`config.mk`:
```
export PLATFORM = ihp-sg13g2
export DESIGN_NAME = uart_decimal_tx
export DESIGN_NICKNAME = d
export VERILOG_FILES = /design/src/rtl/uart_decimal_tx.sv
export SDC_FILE = /design/constraint.sdc
export NUM_CORES = 1
export LEC_CHECK = 0
export ABC_CLOCK_PERIOD_IN_PS = 2100
export BUFFER_PORTS_ARGS = -buffer_cell sg13g2_buf_2
export CAP_MARGIN = 20
export CORE_UTILIZATION = 45
export DETAILED_ROUTE_END_ITERATION = 16
export PLACE_DENSITY = 0.63
export SYNTH_ARGS = -nofsm -noshare
export SYNTH_HDL_FRONTEND = slang
export SYNTH_SLANG_ARGS = --single-unit
```
`constraint.sdc`:
```
create_clock -name clock -period 2.1 [get_ports clock]
set_input_delay 0 -clock clock [delete_from_list [all_inputs] [get_ports clock]]
set_output_delay 0 -clock clock [all_outputs]
set_load 0.01 [all_outputs]
```
`src/rtl/uart_decimal_tx.sv`:
```
// rtl/uart_decimal_tx.sv - prints a 16-bit unsigned value as decimal ASCII over an 8N1 UART line
module uart_decimal_tx #(
    parameter int CLKS_PER_BIT = 347,
    parameter int APPEND_CRLF  = 1
) (
    input  logic        clock,
    input  logic        resetb,
    input  logic [15:0] value_i,
    input  logic        valid_i,
    output logic        ready_o,
    output logic        tx_o,
    output logic        frame_done_o,
    output logic        msg_done_o
);

    localparam int CW = $clog2(CLKS_PER_BIT);
    localparam logic [CW-1:0] LAST_CNT = CW'(CLKS_PER_BIT - 1);
    localparam logic [CW-1:0] PRE_LAST_CNT = CW'(CLKS_PER_BIT - 2);
    localparam logic [2:0] CRLF_CHARS = (APPEND_CRLF != 0) ? 3'd2 : 3'd0;

    typedef enum logic [1:0] {
        IDLE,
        CONVERT,
        LOAD,
        SEND
    } state_t;

    state_t state, state_nxt;

    logic [15:0]   bin_sr;
    logic [19:0]   bcd;
    logic [19:0]   bcd_adj;
    logic [3:0]    conv_cnt;
    logic [CW-1:0] bit_cnt;
    logic [3:0]    bit_idx;
    logic [8:0]    frame_sr;
    logic [2:0]    char_idx;
    logic          tx_q;
    logic          frame_done_q;
    logic          msg_done_q;

    logic [2:0]    num_digits;
    logic [2:0]    num_chars;
    logic [2:0]    digit_pos;
    logic [3:0]    digit;
    logic [7:0]    char_byte;
    logic          last_char;
    logic          bit_end;
    logic          stop_pre_end;

    // Double-dabble correction applied before each left shift.
    always_comb begin
        bcd_adj = bcd;
        for (int d = 0; d < 5; d++) begin
            if (bcd[4*d +: 4] >= 4'd5) begin
                bcd_adj[4*d +: 4] = bcd[4*d +: 4] + 4'd3;
            end
        end
    end

    always_comb begin
        num_digits = 3'd1;
        if (bcd[19:16] != 4'd0) begin
            num_digits = 3'd5;
        end else if (bcd[15:12] != 4'd0) begin
            num_digits = 3'd4;
        end else if (bcd[11:8] != 4'd0) begin
            num_digits = 3'd3;
        end else if (bcd[7:4] != 4'd0) begin
            num_digits = 3'd2;
        end
    end

    // Printable digits are numbered from the most significant nonzero one.
    always_comb begin
        num_chars = num_digits + CRLF_CHARS;
        digit_pos = num_digits - 3'd1 - char_idx;
        case (digit_pos)
            3'd0:    digit = bcd[3:0];
            3'd1:    digit = bcd[7:4];
            3'd2:    digit = bcd[11:8];
            3'd3:    digit = bcd[15:12];
            3'd4:    digit = bcd[19:16];
            default: digit = 4'd0;
        endcase
        if (char_idx < num_digits) begin
            char_byte = {4'h3, digit};
        end else if (char_idx == num_digits) begin
            char_byte = 8'h0D;
        end else begin
            char_byte = 8'h0A;
        end
        last_char    = (char_idx == num_chars - 3'd1);
        bit_end      = (bit_cnt == LAST_CNT);
        stop_pre_end = (bit_idx == 4'd9) && (bit_cnt == PRE_LAST_CNT);
    end

    always_ff @(posedge clock or negedge resetb) begin
        if (!resetb) begin
            state <= IDLE;
        end else begin
            state <= state_nxt;
        end
    end

    // LOAD for every character after the first occupies the final stop-bit cycle,
    // so frames run back to back.
    always_comb begin
        state_nxt = state;
        case (state)
            IDLE: begin
                if (valid_i) begin
                    state_nxt = CONVERT;
                end
            end
            CONVERT: begin
                if (conv_cnt == 4'd15) begin
                    state_nxt = LOAD;
                end
            end
            LOAD: begin
                state_nxt = SEND;
            end
            SEND: begin
                if (stop_pre_end && !last_char) begin
                    state_nxt = LOAD;
                end else if ((bit_idx == 4'd9) && bit_end) begin
                    state_nxt = IDLE;
                end
            end
            default: begin
                state_nxt = IDLE;
            end
        endcase
    end

    always_ff @(posedge clock or negedge resetb) begin
        if (!resetb) begin
            bin_sr       <= '0;
            bcd          <= '0;
            conv_cnt     <= '0;
            bit_cnt      <= '0;
            bit_idx      <= '0;
            frame_sr     <= '1;
            char_idx     <= '0;
            tx_q         <= 1'b1;
            frame_done_q <= 1'b0;
            msg_done_q   <= 1'b0;
        end else begin
            frame_done_q <= 1'b0;
            msg_done_q   <= 1'b0;
            case (state)
                IDLE: begin
                    tx_q <= 1'b1;
                    if (valid_i) begin
                        bin_sr   <= value_i;
                        bcd      <= '0;
                        conv_cnt <= '0;
                        char_idx <= '0;
                    end
                end
                CONVERT: begin
                    {bcd, bin_sr} <= {bcd_adj, bin_sr} << 1;
                    conv_cnt      <= conv_cnt + 4'd1;
                end
                LOAD: begin
                    tx_q     <= 1'b0;
                    frame_sr <= {1'b1, char_byte};
                    bit_cnt  <= '0;
                    bit_idx  <= '0;
                end
                SEND: begin
                    if (bit_end) begin
                        bit_cnt  <= '0;
                        bit_idx  <= bit_idx + 4'd1;
                        tx_q     <= frame_sr[0];
                        frame_sr <= {1'b1, frame_sr[8:1]};
                    end else begin
                        bit_cnt <= bit_cnt + 1'b1;
                    end
                    if (stop_pre_end) begin
                        frame_done_q <= 1'b1;
                        msg_done_q   <= last_char;
                        if (!last_char) begin
                            char_idx <= char_idx + 3'd1;
                        end
                    end
                end
                default: begin
                    tx_q <= 1'b1;
                end
            endcase
        end
    end

    assign ready_o      = (state == IDLE);
    assign tx_o         = tx_q;
    assign frame_done_o = frame_done_q;
    assign msg_done_o   = msg_done_q;

endmodule

```
; ---- Word-level counts from Yosys, hierarchy flattened
; Cells that the tools add are included.
; Widths: inputs -> output; s select.
[op_classes]
addsub = 13
order_cmp = 6
muxes = 39
n_eq_ne = 19
reduce_logical = 19
[ops]
columns = op, n
row1 = $pmux 20 s2, 1
row2 = $pmux 9 s2, 2
row3 = $pmux 16 s2, 1
row4 = $mux 4, 6
row5 = $mux 3, 7
row6 = $ge 4x3->1 const B, 5
row7 = $mux 20, 1
row8 = $pmux 4 s5, 1
row9 = $eq 9x9->1 const B, 2
row10 = $mux 9, 2
row11 = $add 4x2->4 const B, 4
row12 = $mux 16, 1
row13 = $pmux 4 s2, 2
row14 = $reduce_bool 4->1, 4
row15 = $mux 2, 6
row16 = $ne 2x2->1 const B, 5
row17 = $add 9x1->9 const B, 1
row18 = $add 4x1->4 const B, 2
row19 = $eq 4x4->1 const B, 2
row20 = $pmux 2 s4, 1
row21 = $add 3x2->3 const B, 2
row22 = $eq 3x2->1 const B, 2
row23 = $eq 3x3->1, 2
row24 = $mux 6, 1
row25 = 21 further kinds, 33
[totals]
in_bits = 19
register_bits = 70
word_cells = 107
out_inout_bits = 4

; ---- Logic depth before layout (Yosys ltp)
; Gate-level depths: netlist (run 1).
[depth]
ltp_word = 12
ltp_mapped = 10
depth_no_buf = 7

; ---- Worst setup path after synthesis (run 1)
; No wires, ideal clock.
[synth_path]
kind = register to register
startpoint = reg bcd[17]
endpoint = reg frame_sr[1]
path_stages_with_launch = 11
arrival_time_ns = 1.431
required_time_ns = 1.983
setup_slack_ns = 0.553
setup_ns = 0.117
path_buffers = 3
synth_period_minus_slack_ns = 1.547
path_cell_list = dfrbpq_1 buf_16 or4_2 buf_2 o21ai_1 a21o_1 a221oi_1 buf_1 or2_1 a221oi_1 a21o_1
[synth_via]
elab_chain_cells = 8
word_cells_on_any_way = 15
cone_classes = add/sub (2) / order compare (1) / eq/ne (5) / mux (5) / reduce/logical (2)
[synth_rtl]
columns = element, line
row1 = from (decl), 31  ; logic [19:0] bcd;
row2 = from (signal assigned), 163  ; {bcd, bin_sr} <= {bcd_adj, bin_sr} << 1;
row3 = $reduce_bool 4->1, 63  ; if (bcd[19:16] != 4'd0) begin
row4 = $mux 3, 63
row5 = $sub 3x1->3, 77  ; digit_pos = num_digits - 3'd1 - char_idx;
row6 = $sub 3x3->3, 77
row7 = "$eq 3x3->1, or another cell as far along", 78  ; case (digit_pos)
row8 = $pmux 4 s5, 78
row9 = $mux 6 (*), 86  ; if (char_idx < num_digits) begin
row10 = $pmux 9 s2 (*), 152  ; case (state)
row11 = to (signal assigned), 168  ; frame_sr <= {1'b1, char_byte};
row12 = to (signal assigned), 177  ; frame_sr <= {1'b1, frame_sr[8:1]};
row13 = to (decl), 36  ; logic [8:0] frame_sr;
; Every way passes the cells marked *; elsewhere a longest branch is shown, timed or not.
; A chain may end at the register's enable or synchronous reset.

; ---- Final worst setup path (run 1)
; Same ends and word-level chain as after synthesis.

==> results of run 1 <==
[synth_stat cells]
cell      count  area [sq um]
buf_4        10           145
nor4_1        4          43.5
nor4_2        3          65.3
o21ai_1      70           635
nand3b_1      1          12.7
nand2_1      57           414
buf_2         5          45.4
a221oi_1      6          87.1
a21o_1       11           140
a21oi_1      28           254
nand4_1      12           131
and3_1        5          63.5
buf_8         4          94.3
buf_16        3           136
xor2_1        1          14.5
xnor2_1      11           160
nor2_1       19           138
inv_1        40           218
or4_1         2          29.0
mux2_1        2          36.3
a22oi_1      36           391
or4_2         2          32.7
nor3_1       13           118
nand2b_1     11          99.8
buf_1        26           189
inv_2         2          14.5
nand3_1      24           218
dfrbpq_1     69          3380
nor2b_1      19           172
and2_1       14           127
or2_1         4          36.3
[final cells by class]
| class | instances | area (sq um) |
|---|---|---|
| timing repair buffer | 88 | 844 |
| clock buffer | 17 | 392 |
| clock inverter | 11 | 59.9 |
| fill | 971 | 8330 |
| sequential | 69 | 3380 |
| multi-input combinational | 355 | 3420 |
| inverter | 42 | 232 |
[power groups by stage]
stage | Sequential, mW | Clock, mW | Combinational (mW)
5_1_grt | 1.80 | 1.06 | 0.186
6_report | 1.80 | 0.970 | 0.168
2_1_floorplan | 1.80 | 0 | 0.104
3_3_place_gp | 1.82 | 0 | 0.145
4_1_cts | 1.80 | 0.994 | 0.168
3_5_place_dp | 1.82 | 0 | 0.147
[state kept, by name (all words and copies together) (netlist names)]
| signal | cells |
|---|---|
| char_idx | 3 |
| bit_idx | 4 |
| msg_done_o | 1 |
| conv_cnt | 4 |
| frame_done_o | 1 |
| tx_o | 1 |
| bcd | 20 |
| state | 2 |
| bit_cnt | 9 |
| frame_sr | 8 |
| bin_sr | 16 |
[metal layers]
metal / vias up / track usage / routed length, um
Metal5: - / 0 / 37
Metal4: 12 / 0.00185 / 498
Metal3: 97 / 0.108 / 5600
Metal2: 1689 / 0.183 / 7320
Metal1: 1954 / - / -
[through the flow]
step	utilization	power [mW]	hold slack, ns
detailed placement	0.455	1.97	0.203
CTS	0.500	2.96	0.212
global placement	0.455	1.96	0.205
finish	0.500	2.94	0.218
floorplan	-	1.91	0.0712
global route	0.500	3.05	0.205
[placed cells by master, fill, tap and decap left out, drive strengths merged]
master	n
and2	14
or4	4
a21o	11
buf	87
nor2	19
dfrbpq	69
dlygate4sd3	18
xnor2	11
a21oi	28
nand2	57
mux2	2
a221oi	6
nor3	13
nand2b	11
xor2	1
nand3	24
or2	4
nor4	7
o21ai	70
inv	53
nand3b	1
nor2b	19
nand4	12
a22oi	36
and3	5
[worst reg2reg max path: stages, from the launching register on]
cell and delay, ns:
dfrbpq_1 0.25, nor4_2 0.36, nand2_1 0.15, a21o_1 0.13, a221oi_1 0.34, or2_1 0.19
a221oi_1 0.09, a21o_1 0.14
[logic make-up after synthesis]
group | Yosys count | share of synthesized area
flip-flops | 69 | 0.442
AND/OR/NAND/NOR | 190 | 0.223
multiplexers | 2 | 0.00475
AO/OA/AOI/OAI | 151 | 0.197
XOR/XNOR | 12 | 0.0228
buffers and inverters | 90 | 0.110
[final timing paths]
| kind | endpoint | slack (ns) | cells past startpoint |
|---|---|---|---|
| worst max-delay path | frame_sr[1] | 0.34 | 7 |
| worst min-delay path | char_idx[2] | 0.22 | 3 |
| max in group asynchronous | bin_sr[10] | 1.20 | 5 |
| min in group asynchronous | frame_done_o | 0.26 | 2 |
| worst max register to register | frame_sr[1] | 0.34 | 7 |
| worst min register to register | bin_sr[3] | 0.28 | 2 |
==> metrics.cfg, run 1 <==
[clock_tree]
clk_path_buf_depth = 2
numClockSinks = 69
insertion_delay_ns = 0.34
path_clk_slew_ns = 0.04
post-cts-setup-buffers = 0
cts-root-buf = buf_4
hold_buffers = 18
h-tree-depth = 4
numCtsBuffers = 17
tritoncts = done
cts_resized = 0

[route]
via_count = 3752
first_iter_violations = 259
drc = 0
ant_nets = 0
dr.pass1.iters = 4
wire_per_inst_um = 23.1
wl_um = 13400
avgViaCountPerCell = 6.45

[logic_synthesis]
avgSynthCellArea_sq_um = 14.9
ys_ff_latch = 69
synthCells = 514
netlist_area_sq_um = 7640
yosysWarnings = 1
ys_seq_area_frac = 0.442
synth.distinct_cells = 31
synthesis.nets = 533

[pwr]
p_leak_nw = 566
p_comb_frac = 0.057
p_int_mw = 2.44
power_density_nw_per_um2 = 353
pwr-share-clk = 0.330
power.switching_mw = 0.494
p_sw_frac = 0.168
seq_power_share = 0.613
irDropWorstVdd_v = 0.00412

[sta]
period_share = 0.838
slew_violations = 0
setup_viol = 0
setup_slack_ns = 0.340
slew_headroom = 0.848
hold_viol_final = 0
clock.fmax_mhz = 568
drv_fanout = 1
worst_clock_skew_ns = 0.00426
finalSetupTns_ns = 0
rsz0062_at_grt = no
min_period_ns = 1.76
tightest_slew_ns = 0.382

[flow_run]
max_cap_viol_count = 0

[die]
coreArea_sq_um = 16700
start_util = 0.459
die_height_um = 165
fp.dieArea_sq_um = 27300
ios = 23
fp.dieW_um = 165
rows = 34
nWellTaps = 0

[place]
place_congestion = 0.482
post-place-ws_ns = 0.409
hpwl_um = 9960
portBuffers = 22
place_area_sq_um = 7580
dp_cells = 536

[setup_path]
critPathKind = flip-flop to flip-flop
end_kind = flip-flop
crit_buf_inv = 0
critPathTopFamily = compound AO/OA/AOI/OAI gates
required_ns = 2.32
slowest_delay_ns = 0.36
path_max_fanout = 8
cp_data_arrival_time_ns = 1.98
crit_chain = nor4_2 > nand2_1 > a21o_1 > a221oi_1 > or2_1 > a221oi_1 > a21o_1
worstReg2RegStart = bcd[17]
critical_path.startpoint = bcd[17]
start_kind = flip-flop
critPathSlowestCell = nor4_2

[worst_hold_path]
min_path_type = input port to flip-flop
hold_start = valid_i

[final_layout]
drive_gt1_frac = 0.0808
diodes = 0
fin_area_sq_um = 8330
syn2layout_area_growth_pct = 8.98
fin_cells = 582
nets = 592

[run_status]
status = complete, but fails checks
violations = fanout limit

[global_routing]
grt_max_degree = 17
grt_pass1_vias = 3695
grt_pass1_wl_um = 22200
grt-ovfl-total = 0
grtUsageTotal = 0.0710
antenna_found_initial = 0

No activity file was read; power rests on OpenSTA's default activity.
==> inputs of run 2 (changes only) <==
--- a/config.mk
+++ b/config.mk
@@ -5,7 +5,8 @@
 export SDC_FILE = /design/constraint.sdc
 export NUM_CORES = 1
 export LEC_CHECK = 0
-export ABC_CLOCK_PERIOD_IN_PS = 2100
+export ABC_AREA = 1
+export ABC_CLOCK_PERIOD_IN_PS = 1760
 export BUFFER_PORTS_ARGS = -buffer_cell sg13g2_buf_2
 export CAP_MARGIN = 20
 export CORE_UTILIZATION = 45
==> constraint.sdc (replaced) <==
create_clock -name clock -period 1.76 [get_ports clock]
set_input_delay 0 -clock clock [delete_from_list [all_inputs] [get_ports clock]]
set_output_delay 0 -clock clock [all_outputs]
set_load 0.01 [all_outputs]
==> metrics.cfg, run 2 <==
[run_status]
status = complete, but fails checks
violations = fanout limit

[logic_synthesis]
synthCells = 494  ; -3.9%
netlist_area_sq_um = 7010  ; -8.3%
synth_compound_area_frac = 0.158  ; -0.0396
synth_mux_area_frac = 0  ; -0.00475
avgSynthCellArea_sq_um = 14.2  ; -4.6%
synth.distinct_cells = 31  ; unchanged
synthTopCellsByCount = dfrbpq_1, inv_1, o21ai_1, nand2_1, nor2_1
ys_seq_area_frac = 0.482  ; +0.0398
synthesis.nets = 513  ; -3.8%
yosysWarnings = 1  ; unchanged
yosysMostFrequentCell = dfrbpq_1
synth_comb_area_leader = simple AND/OR/NAND/NOR gates
synth.area.top_cells = dfrbpq_1, o21ai_1, nand2_1, inv_1, nor2_1
synth_top_area_frac = 0.482  ; +0.0398
synthXorXnorAreaFrac = 0.0104  ; -0.0124
synth_top_flop_cell = dfrbpq_1
yosysTopAreaCell = dfrbpq_1
ys_ff_latch = 69  ; unchanged
yosys.area_share.simple = 0.272  ; +0.0495

[sta]
worst_clock_skew_ns = 0.00552  ; +0.00126 ns
drv_fanout = 1  ; unchanged
period_share = 0.903  ; +0.0643
hold_viol_final = 0  ; unchanged
tightest_slew_ns = 0.238  ; -0.143 ns
setup_viol = 0  ; unchanged
holdWs_ns = 0.226  ; +0.00834 ns
slew_violations = 0  ; unchanged
min_period_ns = 1.59  ; -0.172 ns
rsz0062_at_grt = no
clock.fmax_mhz = 630  ; +11%
finalSetupTns_ns = 0  ; unchanged
slew_headroom = 0.905  ; +0.0572

[setup_path]
critPathKind = flip-flop to flip-flop
rrSetupSlack_ns = 0.17  ; -0.17 ns
slowest_delay_ns = 0.23  ; -0.13 ns
end_kind = flip-flop
start_kind = flip-flop
crit_path_frequent_cell = nand2_2
required_ns = 1.98  ; -0.34 ns
critPathTopFamily = simple AND/OR/NAND/NOR gates
reg2reg_depth = 16  ; +9
worstReg2RegStart = bcd[11]
path_max_fanout = 8  ; unchanged
r2r-end = frame_sr[2]
crit_chain = inv_4 > nand2_2 > nor2_2 > nand2_2 > nand2_2 > nand2_2 > nand2_1 > nand2_1 > nand3_1 > nand2_2 > buf_1 > nand3_1 > nand2_1 > nor2b_2 > nand2_2 > a21oi_2
crit_buf_inv = 2  ; +2
cp_data_arrival_time_ns = 1.80  ; -0.18 ns
critPathSlowestCell = dfrbpq_1

[global_routing]
grtUsageTotal = 0.0673  ; -0.00367
antenna_found_initial = 0  ; unchanged
grt_pass1_wl_um = 19800  ; -11%
grt_max_degree = 17  ; unchanged
grt-ovfl-total = 0  ; unchanged
grt_pass1_vias = 3435  ; -7.0%

[route]
wire_per_inst_um = 20.6  ; -11%
via_count = 3361  ; -10%
first_iter_violations = 166  ; -36%
dr.pass1.iters = 4  ; unchanged
drc = 0  ; unchanged
avgViaCountPerCell = 5.77  ; -11%
ant_nets = 0  ; unchanged
wl_um = 12000  ; -11%

[place]
hpwl_um = 9040  ; -9.3%
portBuffers = 22  ; unchanged
place_congestion = 0.481  ; -0.17%

[pwr]
irDropWorstVdd_v = 0.00849  ; +110%
p_leak_nw = 477  ; -16%
power_density_nw_per_um2 = 404  ; +15%

[die]
start_util = 0.466  ; +0.00738
die_height_um = 160  ; -3.3%
rows = 32  ; -5.9%
fp.dieArea_sq_um = 25500  ; -6.5%
fp.dieW_um = 160  ; -3.3%
ios = 23  ; unchanged
nWellTaps = 0  ; unchanged
coreArea_sq_um = 15000  ; -9.7%

[final_layout]
register_area_sq_um = 3380  ; unchanged
largestRegisters = bcd (20), bin_sr (16), bit_cnt (9)
multi_input_area_sq_um = 3080  ; -9.8%
layout_common_cells = inv_1, dfrbpq_1, o21ai_1
fill_cells = 860  ; -11%
drive_gt1_frac = 0.170  ; +0.0891
syn2layout_area_growth_pct = 15.4
diodes = 0  ; unchanged
layout_commonest_cell = inv_1
nets = 593  ; +0.17%
top_register = bcd
largest_register_ff_count = 20  ; unchanged

[clock_tree]
tritoncts = done
cts-root-buf = buf_4
numClockSinks = 69  ; unchanged
insertion_delay_ns = 0.34  ; about the same
h-tree-depth = 4  ; unchanged
clk_path_buf_depth = 2  ; unchanged
cts_resized = 0  ; unchanged
numCtsBuffers = 17  ; unchanged
path_clk_slew_ns = 0.03  ; about the same

[worst_hold_path]
min_path_type = input port to flip-flop
holdPathStages = 4  ; +1
whs_endpoint = bin_sr[0]
hold_start = value_i[0]

[flow_run]
max_cap_viol_count = 0  ; unchanged

run 2: changes by cell type in the layout (fill, tap and decap cells not counted), sizes merged, moves of 11 or more:
cell,before,now
nand4,12,1
inv,53,82
nor2b,19,6
a21oi,28,39
buf,87,75
nand2,57,86
nor2,19,65
and2,14,3
a22oi,36,9
run 2: per-layer routing:
metal	up-vias	track usage	wire (um)
Metal4	2	0.00337	347
Metal1	1814	-	-
Metal2	1489	0.168	6390
Metal5	-	0	0
Metal3	56	0.106	5260
run 2: logic make-up (layout without fill, tap and decap cells):
group,count (synthesis),after routing
AND/OR/NAND/NOR,218,218
XOR/XNOR,5,5
buffers and inverters,86,175
flip-flops,69,69
AO/OA/AOI/OAI,116,116
run 2: where the power goes:
part	switching [mW]	total (mW)	internal [mW]
logic	0.0314	0.0727	0.0412
registers	0.000127	2.04	2.04
clock network	0.457	1.16	0.703
total	0.488	3.27	2.78
run 2: layout make-up:
class	instances	area share
multi-input combinational	339	0.381
clock inverter	11	0.00740
sequential	69	0.418
clock buffer	17	0.0485
timing repair buffer	76	0.0945
inverter	71	0.0503
run 2: repair_timing:
item / CTS / global route
hold buffers: 18 / 0
setup buffers: 0 / 1
endpoints found under the setup margin: 0 / 3
hold endpoints to repair: 21 / 0
run 2: how the worst max path moves through the flow:
stage	start	end	slack [ns]	depth (start not counted)
CTS	bcd[18]	frame_sr[2]	0.16	13
global route	bcd[11]	frame_sr[3]	0.01	16
floorplan	bcd[11]	frame_sr[1]	0.48	14
finish	bcd[11]	frame_sr[2]	0.17	16
global placement	bcd[11]	frame_sr[2]	0.20	16
detailed placement	bcd[18]	frame_sr[2]	0.17	13
run 2: stage by stage:
step                area (sq um)  setup slack [ns]  utilization  instances  power [mW]
floorplan                   7010             0.476            -        494        2.07
global placement            7330             0.201        0.488        536        2.11
detailed placement          7330             0.169        0.488        536        2.11
CTS                         8080             0.156        0.537        582        3.30
global route                8090            0.0108        0.538        583        3.38
finish                      8090             0.172        0.538        583        3.27
run 2: worst min-delay path: stages:
cell and delay (ns):
dlygate4sd3_1 0.37, buf_2 0.08, nand2_1 0.04, o21ai_1 0.04
==> inputs of run 3 (changes only) <==
--- a/config.mk
+++ b/config.mk
@@ -11,7 +11,7 @@
 export CAP_MARGIN = 20
 export CORE_UTILIZATION = 45
 export DETAILED_ROUTE_END_ITERATION = 16
-export PLACE_DENSITY = 0.63
+export PLACE_DENSITY = 0.64
 export SYNTH_ARGS = -nofsm -noshare
 export SYNTH_HDL_FRONTEND = slang
 export SYNTH_SLANG_ARGS = --single-unit
==> metrics.cfg, run 3 (synthesis gave the netlist of run 2 again) <==
[setup_path]
critPathSlowestCell = dfrbpq_1
slowest_delay_ns = 0.23  ; about the same
crit_path_frequent_cell = nand2_2
path_max_fanout = 8  ; unchanged
required_ns = 1.97  ; about the same
critPathKind = flip-flop to flip-flop
end_kind = flip-flop
crit_chain = inv_4 > nand2_2 > nor2_2 > nand2_2 > nand2_2 > nand2_2 > nand2_1 > nand2_1 > nand3_1 > nand2_2 > buf_2 > nand3_1 > nand2_1 > nor2_2 > nand2_2 > a21oi_2
cp_data_arrival_time_ns = 1.76  ; -0.04 ns
start_kind = flip-flop

[global_routing]
grt_max_degree = 17  ; unchanged
grt-ovfl-total = 0  ; unchanged
grt_pass1_vias = 3441  ; +0.17%
grtUsageTotal = 0.0663  ; -0.00104
antenna_found_initial = 0  ; unchanged
grt_pass1_wl_um = 19800  ; -0.25%

[die]
coreArea_sq_um = 15000  ; unchanged
ios = 23  ; unchanged
start_util = 0.466  ; unchanged
die_height_um = 160  ; unchanged
fp.dieArea_sq_um = 25500  ; unchanged
fp.dieW_um = 160  ; unchanged
rows = 32  ; unchanged
nWellTaps = 0  ; unchanged

[clock_tree]
tritoncts = done
insertion_delay_ns = 0.33  ; about the same
numClockSinks = 69  ; unchanged
numCtsBuffers = 17  ; unchanged
clk_path_buf_depth = 2  ; unchanged
path_clk_slew_ns = 0.03  ; about the same
post-cts-setup-buffers = 0  ; unchanged
h-tree-depth = 4  ; unchanged
cts-root-buf = buf_4

[pwr]
p_int_mw = 2.78  ; about the same
power.switching_mw = 0.486  ; -0.52%
p_leak_nw = 475  ; -0.29%
p_comb_frac = 0.022  ; about the same
power_density_nw_per_um2 = 405  ; +0.22%
irDropWorstVdd_v = 0.00489  ; -42%
p_sw_frac = 0.149  ; -0.000561
seq_power_share = 0.624  ; about the same
pwr-share-clk = 0.354  ; about the same

[route]
ant_nets = 0  ; unchanged
first_iter_violations = 147  ; -11%
drc = 0  ; unchanged
via_count = 3325  ; -1.1%
wire_per_inst_um = 20.4  ; -0.82%
wl_um = 11800  ; -1.3%
dr.pass1.iters = 4  ; unchanged
avgViaCountPerCell = 5.73  ; -0.56%

[place]
post-place-ws_ns = 0.165  ; -0.00423 ns
hpwl_um = 9000  ; -0.36%
portBuffers = 22  ; unchanged
dp_cells = 534  ; -0.37%
place_congestion = 0.490  ; +1.8%

[sta]
slew_headroom = 0.910  ; +0.00470
clock.fmax_mhz = 643  ; +2.2%
finalSetupTns_ns = 0  ; unchanged
rsz0062_at_grt = no
min_period_ns = 1.55  ; -0.0340 ns
period_share = 0.883  ; -0.0193
setup_viol = 0  ; unchanged
hold_viol_final = 0  ; unchanged
holdWs_ns = 0.227  ; +0.000538 ns
tightest_slew_ns = 0.227  ; -0.0118 ns
setup_slack_ns = 0.206  ; +0.0340 ns
slew_violations = 0  ; unchanged
worst_clock_skew_ns = 0.00533  ; -0.000190 ns
drv_fanout = 1  ; unchanged

[final_layout]
fin_util = 0.536  ; -0.00193
largestRegisters = bcd (20), bin_sr (16), bit_cnt (9)
largest_register_ff_count = 20  ; unchanged
layout_commonest_cell = inv_1
fill_cells = 876  ; +1.9%
fin_cells = 580  ; -0.51%
register_area_sq_um = 3380  ; unchanged
syn2layout_area_growth_pct = 15.0
multi_input_area_sq_um = 3080  ; unchanged
diodes = 0  ; unchanged
top_register = bcd
nets = 590  ; -0.51%
layout_common_cells = inv_1, dfrbpq_1, o21ai_1
drive_gt1_frac = 0.169  ; -0.000846

[flow_run]
max_cap_viol_count = 0  ; unchanged

[worst_hold_path]
min_path_type = input port to flip-flop

[run_status]
status = complete, but fails checks
violations = fanout limit

==> run 3: cell types whose count changed in the layout (fill, tap and decap cells not counted), sizes merged <==
cell,change
buf,-3
==> run 3: final timing paths <==
| path | start | depth (start not counted) | end | slack (ns) |
|---|---|---|---|---|
| worst max-delay path | bcd[11] | 16 | frame_sr[3] | 0.21 |
| worst min-delay path | value_i[0] | 4 | bin_sr[0] | 0.23 |
| worst max register to register | bcd[11] | 16 | frame_sr[3] | 0.21 |
| worst min register to register | bin_sr[15] | 2 | bcd[0] | 0.29 |
| max in group asynchronous | resetb | 4 | bit_cnt[1] | 0.93 |
| min in group asynchronous | resetb | 2 | bin_sr[1] | 0.29 |
==> run 3: metal layers <==
layer	global-route usage	vias up	wire [um]
Metal4	0.000533	0	338
Metal1	-	1807	-
Metal3	0.104	54	5160
Metal2	0.168	1464	6340
Metal5	0	-	0
==> run 3: critical path: cells and delay by family, from the launching register on <==
kind	cells	cell delay (ns)
and+or+nand+nor	13	0.94
DFF	1	0.23
AOI/OAI and AO/OA	1	0.06
buffers and inverters	2	0.18
==> run 3: repair_timing <==
item	CTS	global route
endpoints found under the hold margin	19	0
resized for setup	0	1
endpoints found under the setup margin	0	1
hold buffers	18	0
==> run 3: layout make-up <==
type | count | area share
clock buffers | 17 | 0.0486
flip-flops and latches | 69 | 0.420
repair buffers | 73 | 0.0912
inverters | 71 | 0.0504
clock inverters | 11 | 0.00743
multi-input cells | 339 | 0.383
==> run 3: per-stage QoR <==
| step | area [sq um] | power [mW] |
|---|---|---|
| after floorplan | 7010 | 2.07 |
| after detailed placement | 7310 | 2.11 |
| after global routing | 8060 | 3.37 |
| after CTS | 8060 | 3.29 |
| final | 8060 | 3.27 |
| after global placement | 7310 | 2.10 |
==> run 3: power by group through the flow <==
stage	clock network [mW]	registers (mW)	logic, mW
6_report	1.16	2.04	0.0714
5_1_grt	1.26	2.04	0.0787
3_3_place_gp	0	2.06	0.0473
3_5_place_dp	0	2.06	0.0477
4_1_cts	1.18	2.04	0.0722
2_1_floorplan	0	2.06	0.00711
